<file path="config.mk">
export PLATFORM = ihp-sg13g2
export DESIGN_NAME = mux_share_arbiter
export DESIGN_NICKNAME = d
export VERILOG_FILES = /design/src/rtl/mux_share_arbiter.sv
export SDC_FILE = /design/constraint.sdc
export NUM_CORES = 1
export LEC_CHECK = 0
export BUFFER_PORTS_ARGS = -buffer_cell sg13g2_buf_2
export CORE_AREA = 25 25 88 91
export DETAILED_ROUTE_END_ITERATION = 6
export DIE_AREA = 0 0 113 116
export HOLD_SLACK_MARGIN = 0.15
export PLACE_DENSITY_LB_ADDON = 0.12
export SLEW_MARGIN = 20
export SYNTH_ARGS = -nofsm -noshare
export SYNTH_HDL_FRONTEND = slang
export SYNTH_SLANG_ARGS = --single-unit
</file>
<file path="constraint.sdc">
create_clock -name clk -period 1.3 [get_ports clk]
set_input_delay 0.39 -clock clk [delete_from_list [all_inputs] [get_ports clk]]
set_output_delay 0.39 -clock clk [all_outputs]
set_load 0.01 [all_outputs]
</file>
<file path="src/rtl/mux_share_arbiter.sv">
// Four-requester round-robin arbiter with a bounded hold time.
// The grant owner steers a shared 2-level 2:1 mux onto y.
module mux_share_arbiter #(
  parameter int unsigned MAX_HOLD = 4
) (
  input  logic       clk,
  input  logic       rst_n,
  input  logic       en,
  input  logic [3:0] req,
  input  logic [3:0] din,
  output logic [3:0] gnt,
  output logic [1:0] sel,
  output logic       valid,
  output logic       y
);

  typedef enum logic [0:0] {StIdle, StGrant} state_e;

  state_e     state_q, state_d;
  logic [3:0] gnt_q, gnt_d;
  logic [1:0] sel_q, sel_d;
  logic [1:0] ptr_q, ptr_d;
  logic [3:0] hold_q, hold_d;
  logic       valid_q, valid_d;

  logic [1:0] rr_ptr, rr_idx;
  logic       rr_found;
  logic       release_now;
  logic       take;
  logic       mux_lo, mux_hi;

  // At a release the search starts just past the old owner, so it is considered last.
  assign rr_ptr      = (state_q == StGrant) ? sel_q + 2'd1 : ptr_q;
  assign release_now = (state_q == StGrant) && (!req[sel_q] || (hold_q == 4'(MAX_HOLD)));

  // Descending scan: the smallest offset from rr_ptr is assigned last and wins.
  always_comb begin
    rr_found = 1'b0;
    rr_idx   = rr_ptr;
    for (int k = 3; k >= 0; k--) begin
      if (req[rr_ptr + 2'(k)]) begin
        rr_found = 1'b1;
        rr_idx   = rr_ptr + 2'(k);
      end
    end
  end

  always_comb begin
    state_d = state_q;
    gnt_d   = gnt_q;
    sel_d   = sel_q;
    ptr_d   = ptr_q;
    hold_d  = hold_q;
    valid_d = valid_q;
    take    = 1'b0;
    case (state_q)
      StIdle: begin
        take = en && rr_found;
      end
      StGrant: begin
        if (release_now) begin
          ptr_d = sel_q + 2'd1;
          take  = en && rr_found;
          if (!take) begin
            state_d = StIdle;
            gnt_d   = 4'b0000;
            valid_d = 1'b0;
            hold_d  = 4'd0;
          end
        end else if (hold_q != 4'hf) begin
          hold_d = hold_q + 4'd1;
        end
      end
      default: begin
        state_d = StIdle;
        gnt_d   = 4'b0000;
        valid_d = 1'b0;
      end
    endcase
    if (take) begin
      state_d = StGrant;
      sel_d   = rr_idx;
      gnt_d   = 4'b0001 << rr_idx;
      valid_d = 1'b1;
      hold_d  = 4'd1;
    end
  end

  always_ff @(posedge clk or negedge rst_n) begin
    if (!rst_n) begin
      state_q <= StIdle;
      gnt_q   <= 4'b0000;
      sel_q   <= 2'd0;
      ptr_q   <= 2'd0;
      hold_q  <= 4'd0;
      valid_q <= 1'b0;
    end else begin
      state_q <= state_d;
      gnt_q   <= gnt_d;
      sel_q   <= sel_d;
      ptr_q   <= ptr_d;
      hold_q  <= hold_d;
      valid_q <= valid_d;
    end
  end

  // Shared datapath: sel[0] picks within each pair, sel[1] picks the pair.
  assign mux_lo = sel_q[0] ? din[1] : din[0];
  assign mux_hi = sel_q[0] ? din[3] : din[2];
  assign y      = valid_q & (sel_q[1] ? mux_hi : mux_lo);

  assign gnt   = gnt_q;
  assign sel   = sel_q;
  assign valid = valid_q;

endmodule

</file>
==> impl_metrics.prom, run 1 <==
# TYPE chip_impl_metric gauge
chip_impl_info{name="run_status",value="finished clean"} 1
chip_impl_metric{name="synth_cells",unit=""} 101
chip_impl_info{name="path_class",value="reg2out"} 1
chip_impl_metric{name="grt_pass1_vias",unit=""} 862
chip_impl_metric{name="min_period_over_period",unit="%"} 94.3
chip_impl_metric{name="yosysSeqAreaShare",unit="%"} 42.3
chip_impl_metric{name="cts_inserted_buffers",unit=""} 3
chip_impl_metric{name="number_of_nets_with_antenna_violations_after_routing",unit=""} 0
chip_impl_metric{name="data_arrival_time_of_the_critical_path",unit="ps"} 840
chip_impl_metric{name="post_synthesis_cell_area",unit="um2"} 1620
chip_impl_metric{name="overflow",unit=""} 0
chip_impl_metric{name="die_height",unit="um"} 116
chip_impl_metric{name="grt_start_max_net_pins",unit=""} 9
chip_impl_metric{name="worstMarginPinSlew",unit="ps"} 252
chip_impl_metric{name="post-route-util",unit="%"} 46.9
chip_impl_metric{name="antenna_found_initial",unit=""} 0
chip_impl_info{name="clockRootBuffer",value="sg13g2_buf_2"} 1
chip_impl_metric{name="hold_slack",unit="ps"} 296
chip_impl_metric{name="clockBufferDepth",unit=""} 2
chip_impl_metric{name="timing.fmax",unit="MHz"} 816
chip_impl_metric{name="drcViolationCount",unit=""} 0
chip_impl_metric{name="timing.clock.skew",unit="ps"} 5.89
chip_impl_metric{name="hold_violations",unit=""} 0
chip_impl_metric{name="placement_rows",unit=""} 17
chip_impl_info{name="layout_commonest_cell",value="sg13g2_buf_2"} 1
chip_impl_metric{name="die-width",unit="um"} 113
chip_impl_metric{name="final_weighted_congestion_of_routability_driven_global_placement",unit=""} 0.477
chip_impl_metric{name="hpwlAfterDp",unit="um"} 2630
chip_impl_info{name="cp_slowest_cell",value="sg13g2_dfrbpq_2"} 1
chip_impl_info{name="setup.worst_path.end_class",value="output pin"} 1
chip_impl_metric{name="drive_above_1_share",unit="%"} 25.0
chip_impl_metric{name="routed_wl",unit="um"} 3230
chip_impl_metric{name="overall_track_demand_over_capacity_in_global_routing",unit="%"} 3.66
chip_impl_metric{name="worstSkewPairLatency",unit="ps"} 180
chip_impl_metric{name="layout_min_cycle_time",unit="ps"} 1230
chip_impl_metric{name="cp_slowest_stage_delay",unit="ps"} 260
chip_impl_metric{name="flow.area_growth_from_synthesis",unit="%"} 16.1
chip_impl_metric{name="detail_route.first_pass.iterations",unit=""} 4
chip_impl_metric{name="top_level_ports",unit=""} 19
chip_impl_metric{name="floorplan.die_area",unit="um2"} 13100
chip_impl_metric{name="clkSinkCount",unit=""} 14
chip_impl_metric{name="grt_first_pass_wirelength",unit="um"} 5340
chip_impl_metric{name="dr_total_vias",unit=""} 817
chip_impl_metric{name="synth.lib_cells_used.distinct",unit=""} 25
chip_impl_metric{name="dr.first_iter.drc_count",unit=""} 66
chip_impl_metric{name="post_synth.cell_area_avg",unit="um2"} 16.0
chip_impl_metric{name="detail_route.vias_per_cell",unit=""} 6.01
chip_impl_metric{name="number_of_nets_in_the_synthesized_netlist",unit=""} 112
chip_impl_metric{name="max-vdd-ir-drop",unit="mV"} 10.9
chip_impl_metric{name="power.static_leakage",unit="nW"} 138
chip_impl_metric{name="slew_headroom",unit="%"} 89.9
chip_impl_metric{name="maxCapViolCount",unit=""} 0
chip_impl_metric{name="postLayoutSetupSlackWorst",unit="ps"} 73.9
chip_impl_metric{name="final_net_count",unit=""} 149
chip_impl_info{name="min_path_type",value="reg2reg"} 1
chip_impl_info{name="crit_path_cell_trace",value="mux4_1 > and2_1 > buf_2"} 1
chip_impl_metric{name="clock_transition_at_the_register_clock_pins_on_the_worst_setup_and_hold_paths_after_cts",unit="ps"} 80
chip_impl_info{name="worst_setup_path_start_kind",value="register"} 1
chip_impl_metric{name="worstPathRequired",unit="ps"} 910
chip_impl_info{name="rsz0062_at_grt",value="false"} 1
chip_impl_metric{name="well_tap_count",unit=""} 0
chip_impl_metric{name="postCtsHoldBufs",unit=""} 0
chip_impl_metric{name="timing.critical_path.fanout_max",unit=""} 6
chip_impl_info{name="tritoncts",value="done"} 1
chip_impl_metric{name="number_of_levels_in_the_clock_h_tree",unit=""} 1
chip_impl_metric{name="ys.warnings.count",unit=""} 1
chip_impl_metric{name="design.core.area",unit="um2"} 4010
chip_impl_metric{name="finalSetupViolCount",unit=""} 0
chip_impl_metric{name="start_util",unit="%"} 40.4
chip_impl_metric{name="slew_violations",unit=""} 0
chip_impl_info{name="final_cell_mix",value="sg13g2_buf_2 (26), sg13g2_o21ai_1 (14), sg13g2_dfrbpq_1 (11), sg13g2_buf_1 (11)"} 1
chip_impl_metric{name="io_buffers",unit=""} 18
chip_impl_metric{name="number_of_max_fanout_violations_in_the_final_report",unit=""} 0
chip_impl_metric{name="powerDensity",unit="nW/um2"} 982
chip_impl_metric{name="route.detailed.wl_per_inst",unit="um"} 23.7
chip_impl_metric{name="post-place-ws",unit="ps"} -52.0
chip_impl_metric{name="insertedDiodeCount",unit=""} 0
chip_impl_metric{name="postSynthRegisterBits",unit=""} 14
metrics by stage:
step                      cell area (um2)  TNS, ps  std cells  total power [mW]
after floorplan                      1620        0        101              1.50
after global placement               1850    -66.0        133              1.72
after detailed placement             1850     -151        133              1.73
after CTS                            1880        0        136              1.86
after global routing                 1880        0        136              1.99
final                                1880        0        136              1.85
synthesized netlist by cell type, drive strengths merged:
library cell,instances,share of area (%)
a21o,6,4.7
a221oi,3,2.7
buf,2,3.7
inv,4,1.3
o21ai,14,7.8
and2,4,2.2
nand3b,2,1.6
nor2b,4,2.2
nand2b,9,5.0
and4,1,1.0
nor2,8,3.6
nor4,1,0.67
a21oi,5,2.8
nand3,5,2.8
nor3,1,0.56
xor2,1,0.90
or2,2,1.3
mux2,2,2.4
a22oi,1,0.67
dfrbpq,14,42
mux4,2,4.7
nand2,9,4.0
or3,1,0.90
state kept, by name (all words and copies together), names as in the netlist:
name / cells
valid: 1
hold_q: 4
gnt: 4
ptr_q: 2
state_q: 1
sel: 2
where the power goes:
group          switching [mW]  internal (mW)
Sequential              0.138          0.828
Combinational           0.351          0.400
Clock                  0.0840         0.0466
layer usage:
metal,GRT usage [%],wire [um],up-vias,part of all wire [%]
Metal1,-,-,441,-
Metal2,9.77,1870,366,58
Metal3,5.29,1310,10,41
Metal4,0,45,0,1.4
Metal5,0,0,-,0
path summary, 6_finish.rpt:
path / endpoint / cells past startpoint / from / slack (ps)
worst max-delay path: y / 3 / sel[0] / 70
worst min-delay path: gnt[1] / 2 / gnt[1] / 300
worst max register to register: gnt[3] / 5 / sel[0] / 110
worst min register to register: gnt[1] / 2 / gnt[1] / 300
max in group asynchronous: hold_q[2] / 2 / rst_n / 630
min in group asynchronous: sel[1] / 1 / rst_n / 450
critical path: cells and delay by family, from the launching register on:
family | cells | cell delay, ps
AND/OR/NAND/NOR | 1 | 80
buffers and inverters | 1 | 80
multiplexers | 1 | 240
flip-flops | 1 | 260
final cells by class:
class	instances	area, um2
Clock buffer	3	27.2
Sequential cell	14	691
Multi-Input combinational cell	81	853
Fill cell	263	2130
Timing Repair Buffer	34	288
Inverter	4	21.8
logic make-up after synthesis:
kind of cell	share of synthesized area (%)
AO/OA/AOI/OAI	18.7
XOR/XNOR	0.896
flip-flops	42.3
multiplexers	7.06
buffers and inverters	5.04
AND/OR/NAND/NOR	26.0
what timing repair did:
action,CTS,global route
hold endpoints to repair,0,0
endpoints found under the setup margin,1,3
setup buffers,0,0
gates cloned,0,0
gates resized for setup,1,2
No activity file was read; power rests on OpenSTA's default activity.
==> run 2: changes to the inputs <==
Settings changed: BUFFER_PORTS_ARGS -buffer_cell sg13g2_buf_2 to -buffer_cell sg13g2_buf_4.
==> run 2 against run 1 <==
  * Critical path depth rose by 1
  * Clock-buffer cell count did not move
  * Non-clock buffer count grew 3
  * Largest cell class unchanged
  * Largest power group unchanged
  * First-iteration DRC count is 11% lower
  * Fmax is 1.9% lower
  * Critical path type unchanged
  * Combinational power up 17%
  * Sequential cell count stayed put
  * Wire length barely moved
==> impl_metrics.prom, run 2 (synthesis gave the netlist of run 1 again) <==
# TYPE chip_impl_metric gauge
chip_impl_info{name="run_status",value="finished clean"} 1
chip_impl_metric{name="clock_transition_at_the_register_clock_pins_on_the_worst_setup_and_hold_paths_after_cts",unit="ps"} 80
chip_impl_info{name="rsz0062_at_grt",value="true"} 1
chip_impl_metric{name="dr.first_iter.drc_count",unit=""} 59
chip_impl_metric{name="cts_inserted_buffers",unit=""} 3
chip_impl_metric{name="timing.fmax",unit="MHz"} 800
chip_impl_metric{name="die-width",unit="um"} 113
chip_impl_metric{name="drive_above_1_share",unit="%"} 24.5
chip_impl_metric{name="insertedDiodeCount",unit=""} 0
chip_impl_info{name="crit_top_cell",value="sg13g2_buf_4"} 1
chip_impl_metric{name="postCtsHoldBufs",unit=""} 0
chip_impl_metric{name="die_height",unit="um"} 116
chip_impl_info{name="min_path_type",value="reg2reg"} 1
chip_impl_metric{name="final_weighted_congestion_of_routability_driven_global_placement",unit=""} 0.477
chip_impl_metric{name="powerDensity",unit="nW/um2"} 962
chip_impl_metric{name="io_buffers",unit=""} 18
chip_impl_metric{name="flow.area_growth_from_synthesis",unit="%"} 25.2
chip_impl_metric{name="overflow",unit=""} 0
chip_impl_metric{name="worstPathRequired",unit="ps"} 910
chip_impl_metric{name="clkSinkCount",unit=""} 14
chip_impl_info{name="final_cell_mix",value="sg13g2_buf_4 (20), sg13g2_o21ai_1 (14), sg13g2_dfrbpq_1 (13), sg13g2_buf_1 (13), sg13g2_nand2b_1 (9)"} 1
chip_impl_metric{name="detail_route.vias_per_cell",unit=""} 6.01
chip_impl_metric{name="number_of_nets_with_antenna_violations_after_routing",unit=""} 0
chip_impl_metric{name="power.static_leakage",unit="nW"} 134
chip_impl_metric{name="drcViolationCount",unit=""} 0
chip_impl_metric{name="layout_min_cycle_time",unit="ps"} 1250
chip_impl_metric{name="routed_wl",unit="um"} 3220
chip_impl_metric{name="top_level_ports",unit=""} 19
chip_impl_info{name="path_class",value="reg2out"} 1
chip_impl_metric{name="grt_first_pass_wirelength",unit="um"} 5280
chip_impl_metric{name="postPlaceCellArea",unit="um2"} 1980
chip_impl_metric{name="area.sequential",unit="um2"} 688
chip_impl_metric{name="data_arrival_time_of_the_critical_path",unit="ps"} 860
chip_impl_metric{name="cp_slowest_stage_delay",unit="ps"} 220
chip_impl_metric{name="min_period_over_period",unit="%"} 96.2
chip_impl_metric{name="maxCapViolCount",unit=""} 0
chip_impl_metric{name="well_tap_count",unit=""} 0
chip_impl_metric{name="design.core.area",unit="um2"} 4010
chip_impl_metric{name="finalSetupViolCount",unit=""} 0
chip_impl_metric{name="footprint_of_the_multi_input_gates",unit="um2"} 856
chip_impl_metric{name="worstSkewPairLatency",unit="ps"} 180
chip_impl_metric{name="start_util",unit="%"} 40.4
chip_impl_metric{name="clockBufferDepth",unit=""} 2
chip_impl_metric{name="route.detailed.wl_per_inst",unit="um"} 23.2
chip_impl_metric{name="overall_track_demand_over_capacity_in_global_routing",unit="%"} 3.65
chip_impl_metric{name="grt_pass1_vias",unit=""} 882
chip_impl_metric{name="detail_route.first_pass.iterations",unit=""} 4
chip_impl_metric{name="number_of_max_fanout_violations_in_the_final_report",unit=""} 0
chip_impl_metric{name="hpwlAfterDp",unit="um"} 2570
chip_impl_metric{name="floorplan.die_area",unit="um2"} 13100
chip_impl_metric{name="fillers",unit=""} 246
chip_impl_metric{name="critical_path.n_buffers_inverters",unit=""} 2
chip_impl_metric{name="timing.clock.skew",unit="ps"} 6.43
chip_impl_metric{name="grt_start_max_net_pins",unit=""} 9
chip_impl_metric{name="timing.critical_path.fanout_max",unit=""} 5
chip_impl_info{name="setup.worst_path.end_class",value="output pin"} 1
chip_impl_metric{name="dr_total_vias",unit=""} 836
chip_impl_info{name="worst_setup_path_start_kind",value="register"} 1
chip_impl_metric{name="post-place-ws",unit="ps"} -8.94
chip_impl_metric{name="hold_violations",unit=""} 0
chip_impl_metric{name="worstMarginPinSlew",unit="ps"} 263
chip_impl_metric{name="slew_headroom",unit="%"} 89.5
chip_impl_metric{name="antenna_found_initial",unit=""} 0
chip_impl_info{name="cp_slowest_cell",value="sg13g2_mux4_1"} 1
chip_impl_info{name="cpLargestDelayFamily",value="multiplexers"} 1
chip_impl_metric{name="finish.instance_area",unit="um2"} 2030
chip_impl_info{name="crit_path_cell_trace",value="buf_4 > mux4_1 > and2_1 > buf_4"} 1
chip_impl_info{name="clockRootBuffer",value="sg13g2_buf_2"} 1
chip_impl_metric{name="placement_rows",unit=""} 17
chip_impl_metric{name="postLayoutSetupSlackWorst",unit="ps"} 49.9
chip_impl_metric{name="max-vdd-ir-drop",unit="mV"} 5.76
chip_impl_metric{name="number_of_levels_in_the_clock_h_tree",unit=""} 1
chip_impl_info{name="tritoncts",value="done"} 1
chip_impl_metric{name="slew_violations",unit=""} 0
chip_impl_metric{name="final_net_count",unit=""} 152
chip_impl_info{name="layout_commonest_cell",value="sg13g2_buf_4"} 1
-- run 2: cell count changes in the layout (fill, tap and decap cells not counted), sizes merged --
| cell | previous run | this run |
|---|---|---|
| buf | 37 | 40 |
-- run 2: worst register-to-register path: stages (launching register included) --
cell and delay [ps]:
sg13g2_dfrbpq_2 210, sg13g2_buf_2 90, sg13g2_buf_1 90, sg13g2_nand2b_1 100
sg13g2_a21o_1 120, sg13g2_a221oi_1 190, sg13g2_nand3b_1 130, sg13g2_buf_4 110
sg13g2_o21ai_1 70
-- run 2: worst paths after layout --
| check | from | end | slack, ps | cells past startpoint |
|---|---|---|---|---|
| max | sel[0] | y | 50 | 4 |
| min | gnt[0] | gnt[0] | 290 | 2 |
| max reg2reg | sel[0] | gnt[3] | 70 | 8 |
| min reg2reg | gnt[0] | gnt[0] | 290 | 2 |
| max in group asynchronous | rst_n | gnt[0] | 600 | 2 |
| min in group asynchronous | rst_n | hold_q[0] | 420 | 1 |
-- run 2: layer usage --
layer | vias up | wire, um | share of wire (%) | global-route usage, %
Metal2 | 371 | 1830 | 57 | 9.74
Metal5 | - | 0 | 0 | 0
Metal4 | 0 | 43 | 1.3 | 0
Metal3 | 16 | 1350 | 42 | 5.29
Metal1 | 449 | - | - | -
-- run 2: power by group --
| part | internal, mW | switching, mW |
|---|---|---|
| sequential | 0.822 | 0.122 |
| clock | 0.0466 | 0.0842 |
| combinational | 0.492 | 0.384 |
| total | 1.36 | 0.590 |
-- run 2: repair_timing --
action                     CTS  global route
pin swaps                    0             2
cloned                       0             0
setup endpoints to repair    1             6
setup buffers                1             1
gates resized for setup      1             3
-- run 2: area by class of cell --
type	count	area share, %
inverters	4	1.07
flip-flops and latches	14	33.9
repair buffers	37	21.5
clock buffers	3	1.34
multi-input cells	81	42.2
-- run 2: through the flow --
| stage | total power [mW] | cells | utilization [%] | hold WS, ps | TNS (ps) |
|---|---|---|---|---|---|
| 5_1_grt | 2.09 | 139 | 50.6 | 326 | -3.42 |
| 4_1_cts | 1.94 | 138 | 50.2 | 300 | 0 |
| 3_5_place_dp | 1.80 | 134 | 49.3 | 279 | -16.8 |
| 6_report | 1.95 | 139 | 50.6 | 293 | 0 |
| 2_1_floorplan | 1.50 | 101 | - | 288 | 0 |
| 3_3_place_gp | 1.81 | 134 | 49.3 | 277 | -2.91 |
==> run 3: changes to the inputs <==
Settings changed: CORE_AREA 25 25 88 91 to 20 20 83 86, DIE_AREA 0 0 113 116 to 0 0 103 106.
==> run 3 against run 2 <==
  * Register-to-register slack better by 50 ps
  * Fmax up 1.5%
  * Sequential power up 0.4%
  * Critical path depth unchanged
  * Non-clock buffer count is 3 higher
  * Sequential cell count did not move
  * Hold slack improved by 5.4 ps
  * Highest routed layer unchanged
==> impl_metrics.prom, run 3 (synthesis gave the netlist of run 1 again) <==
# TYPE chip_impl_metric gauge
chip_impl_info{name="run_status",value="finished clean"} 1
chip_impl_metric{name="die_height",unit="um"} 106
chip_impl_metric{name="cp_slowest_stage_delay",unit="ps"} 220
chip_impl_metric{name="grt_start_max_net_pins",unit=""} 9
chip_impl_metric{name="overall_track_demand_over_capacity_in_global_routing",unit="%"} 4.26
chip_impl_info{name="timing.critical_path.to",value="y"} 1
chip_impl_info{name="worst_setup_path_start_kind",value="register"} 1
chip_impl_info{name="crit_path_cell_trace",value="buf_4 > mux4_1 > and2_1 > buf_4"} 1
chip_impl_metric{name="timing.critical_path.fanout_max",unit=""} 4
chip_impl_metric{name="routed_wl",unit="um"} 3080
chip_impl_metric{name="cp_num_cells",unit=""} 4
chip_impl_metric{name="overflow",unit=""} 0
chip_impl_metric{name="placed_cells_incl_taps",unit=""} 134
chip_impl_metric{name="post-route-util",unit="%"} 54.0
chip_impl_info{name="setup.worst_path.end_class",value="output pin"} 1
chip_impl_info{name="tritoncts",value="done"} 1
chip_impl_info{name="clockRootBuffer",value="sg13g2_buf_2"} 1
chip_impl_metric{name="post-place-ws",unit="ps"} -21.1
chip_impl_metric{name="insertedDiodeCount",unit=""} 0
chip_impl_metric{name="layout_min_cycle_time",unit="ps"} 1230
chip_impl_metric{name="worstSkewPairLatency",unit="ps"} 170
chip_impl_metric{name="data_arrival_time_of_the_critical_path",unit="ps"} 840
chip_impl_metric{name="postPlaceCellArea",unit="um2"} 1960
chip_impl_metric{name="finalSetupViolCount",unit=""} 0
chip_impl_metric{name="hold_slack",unit="ps"} 299
chip_impl_metric{name="number_of_levels_in_the_clock_h_tree",unit=""} 1
chip_impl_metric{name="detail_route.vias_per_cell",unit=""} 5.89
chip_impl_info{name="min_path_type",value="reg2reg"} 1
chip_impl_metric{name="grt_pass1_vias",unit=""} 843
chip_impl_metric{name="route.detailed.wl_per_inst",unit="um"} 21.7
chip_impl_metric{name="antenna_found_initial",unit=""} 0
chip_impl_metric{name="maxCapViolCount",unit=""} 0
chip_impl_metric{name="clock_transition_at_the_register_clock_pins_on_the_worst_setup_and_hold_paths_after_cts",unit="ps"} 70
chip_impl_metric{name="slew_headroom",unit="%"} 93.1
chip_impl_metric{name="design.core.area",unit="um2"} 3770
chip_impl_metric{name="fillers",unit=""} 222
chip_impl_metric{name="placement_rows",unit=""} 16
chip_impl_info{name="final_cell_mix",value="sg13g2_buf_4 (20), sg13g2_o21ai_1 (14), sg13g2_buf_1 (14)"} 1
chip_impl_metric{name="worstMarginPinSlew",unit="ps"} 174
chip_impl_info{name="rsz0062_at_grt",value="false"} 1
chip_impl_metric{name="number_of_nets_with_antenna_violations_after_routing",unit=""} 0
chip_impl_metric{name="finalNonFillerCells",unit=""} 142
chip_impl_info{name="cpLargestDelayFamily",value="multiplexers"} 1
chip_impl_metric{name="grt_first_pass_wirelength",unit="um"} 5050
chip_impl_metric{name="postCtsHoldBufs",unit=""} 0
chip_impl_metric{name="postLayoutSetupSlackWorst",unit="ps"} 68.8
chip_impl_metric{name="dr_total_vias",unit=""} 837
chip_impl_metric{name="start_util",unit="%"} 42.9
chip_impl_info{name="layout_commonest_cell",value="sg13g2_buf_4"} 1
chip_impl_metric{name="number_of_max_fanout_violations_in_the_final_report",unit=""} 0
chip_impl_metric{name="well_tap_count",unit=""} 0
chip_impl_metric{name="final_net_count",unit=""} 155
chip_impl_info{name="path_class",value="reg2out"} 1
chip_impl_info{name="timing.rr.start",value="sel[0]"} 1
chip_impl_info{name="worst_r2r_endpoint",value="gnt[0]"} 1
chip_impl_metric{name="io_buffers",unit=""} 18
chip_impl_info{name="cp_slowest_cell",value="sg13g2_mux4_1"} 1
chip_impl_metric{name="die-width",unit="um"} 103
chip_impl_metric{name="worstPathRequired",unit="ps"} 910
chip_impl_metric{name="final_weighted_congestion_of_routability_driven_global_placement",unit=""} 0.490
chip_impl_metric{name="drcViolationCount",unit=""} 0
chip_impl_metric{name="top_level_ports",unit=""} 19
chip_impl_metric{name="clockBufferDepth",unit=""} 2
chip_impl_metric{name="cts_inserted_buffers",unit=""} 3
chip_impl_metric{name="worst-r2r-setup-slack",unit="ps"} 120
chip_impl_metric{name="max-vdd-ir-drop",unit="mV"} 4.46
chip_impl_info{name="timing.critical_path.from",value="sel[0]"} 1
chip_impl_metric{name="worst_r2r_path_depth",unit=""} 9
chip_impl_metric{name="powerDensity",unit="nW/um2"} 961
chip_impl_metric{name="critical_path.n_buffers_inverters",unit=""} 2
chip_impl_metric{name="finish.instance_area",unit="um2"} 2040
chip_impl_metric{name="timing.clock.skew",unit="ps"} 6.00
chip_impl_metric{name="clkSinkCount",unit=""} 14
chip_impl_metric{name="detail_route.first_pass.iterations",unit=""} 4
chip_impl_metric{name="floorplan.die_area",unit="um2"} 10900
chip_impl_metric{name="flow.area_growth_from_synthesis",unit="%"} 25.8
chip_impl_info{name="crit_top_cell",value="sg13g2_buf_4"} 1
chip_impl_metric{name="slew_violations",unit=""} 0
chip_impl_metric{name="hpwlAfterDp",unit="um"} 2480
chip_impl_metric{name="min_period_over_period",unit="%"} 94.7
chip_impl_metric{name="dr.first_iter.drc_count",unit=""} 47
chip_impl_metric{name="timing.fmax",unit="MHz"} 812
chip_impl_metric{name="hold_violations",unit=""} 0
chip_impl_metric{name="drive_above_1_share",unit="%"} 25.4
chip_impl_metric{name="power.static_leakage",unit="nW"} 121
## run 3: cell count changes in the layout (fill, tap and decap cells not counted)
cell             previous run  this run
sg13g2_dfrbpq_1            13        12
sg13g2_buf_1               13        14
sg13g2_nand2_1              8         9
sg13g2_dfrbpq_2             1         2
sg13g2_buf_8                1         0
sg13g2_buf_2                6         9
sg13g2_nand2_2              1         0
## run 3: per-stage QoR
stage,setup TNS [ps],power [mW]
4_1_cts,0,1.93
2_1_floorplan,0,1.50
3_5_place_dp,-21.1,1.80
3_3_place_gp,-24.9,1.79
5_1_grt,0,2.09
6_report,0,1.96
## run 3: repair_timing
action	4_1_cts	5_1_grt
setup buffers	1	4
pin swaps	0	3
endpoints found under the setup margin	1	6
gates resized for setup	1	3
## run 3: worst register-to-register path, delay by kind of cell, from the launching register on
| kind | cells | stage delay [ps] |
|---|---|---|
| buffers and inverters | 4 | 420 |
| multiplexers | 1 | 210 |
| flip-flops | 1 | 200 |
| AO/OA/AOI/OAI | 3 | 190 |
| AND/OR/NAND/NOR | 1 | 50 |
## run 3: layout make-up
| type | count | area (um2) | share of cell area (%) |
|---|---|---|---|
| flip-flops and latches | 14 | 689 | 33.8 |
| repair buffers | 40 | 446 | 21.9 |
| clock buffers | 3 | 27.2 | 1.34 |
| inverters | 4 | 21.8 | 1.07 |
| multi-input cells | 81 | 853 | 41.9 |
## run 3: layer usage
metal	wire length (um)	global-route usage [%]	vias to the layer above	part of all wire, %
Metal3	1340	6.42	8	44
Metal1	-	-	455	-
Metal5	0	0	-	0
Metal2	1680	11.4	374	55
Metal4	49	0	0	1.6
## run 3: power breakdown
group	internal, mW	switching [mW]	total, mW
combinational	0.501	0.386	0.887
clock	0.0464	0.0770	0.123
sequential	0.826	0.122	0.948
total	1.37	0.586	1.96
## run 3: worst min path at each step
| stage | cells past startpoint | slack [ps] | from | to |
|---|---|---|---|---|
| final | 2 | 300 | gnt[0] | gnt[0] |
| after global routing | 2 | 320 | gnt[0] | gnt[0] |
| after CTS | 2 | 300 | gnt[0] | gnt[0] |
| after detailed placement | 2 | 280 | gnt[3] | gnt[3] |
| after global placement | 2 | 280 | gnt[0] | gnt[0] |
| after floorplan | 2 | 290 | gnt[0] | gnt[0] |
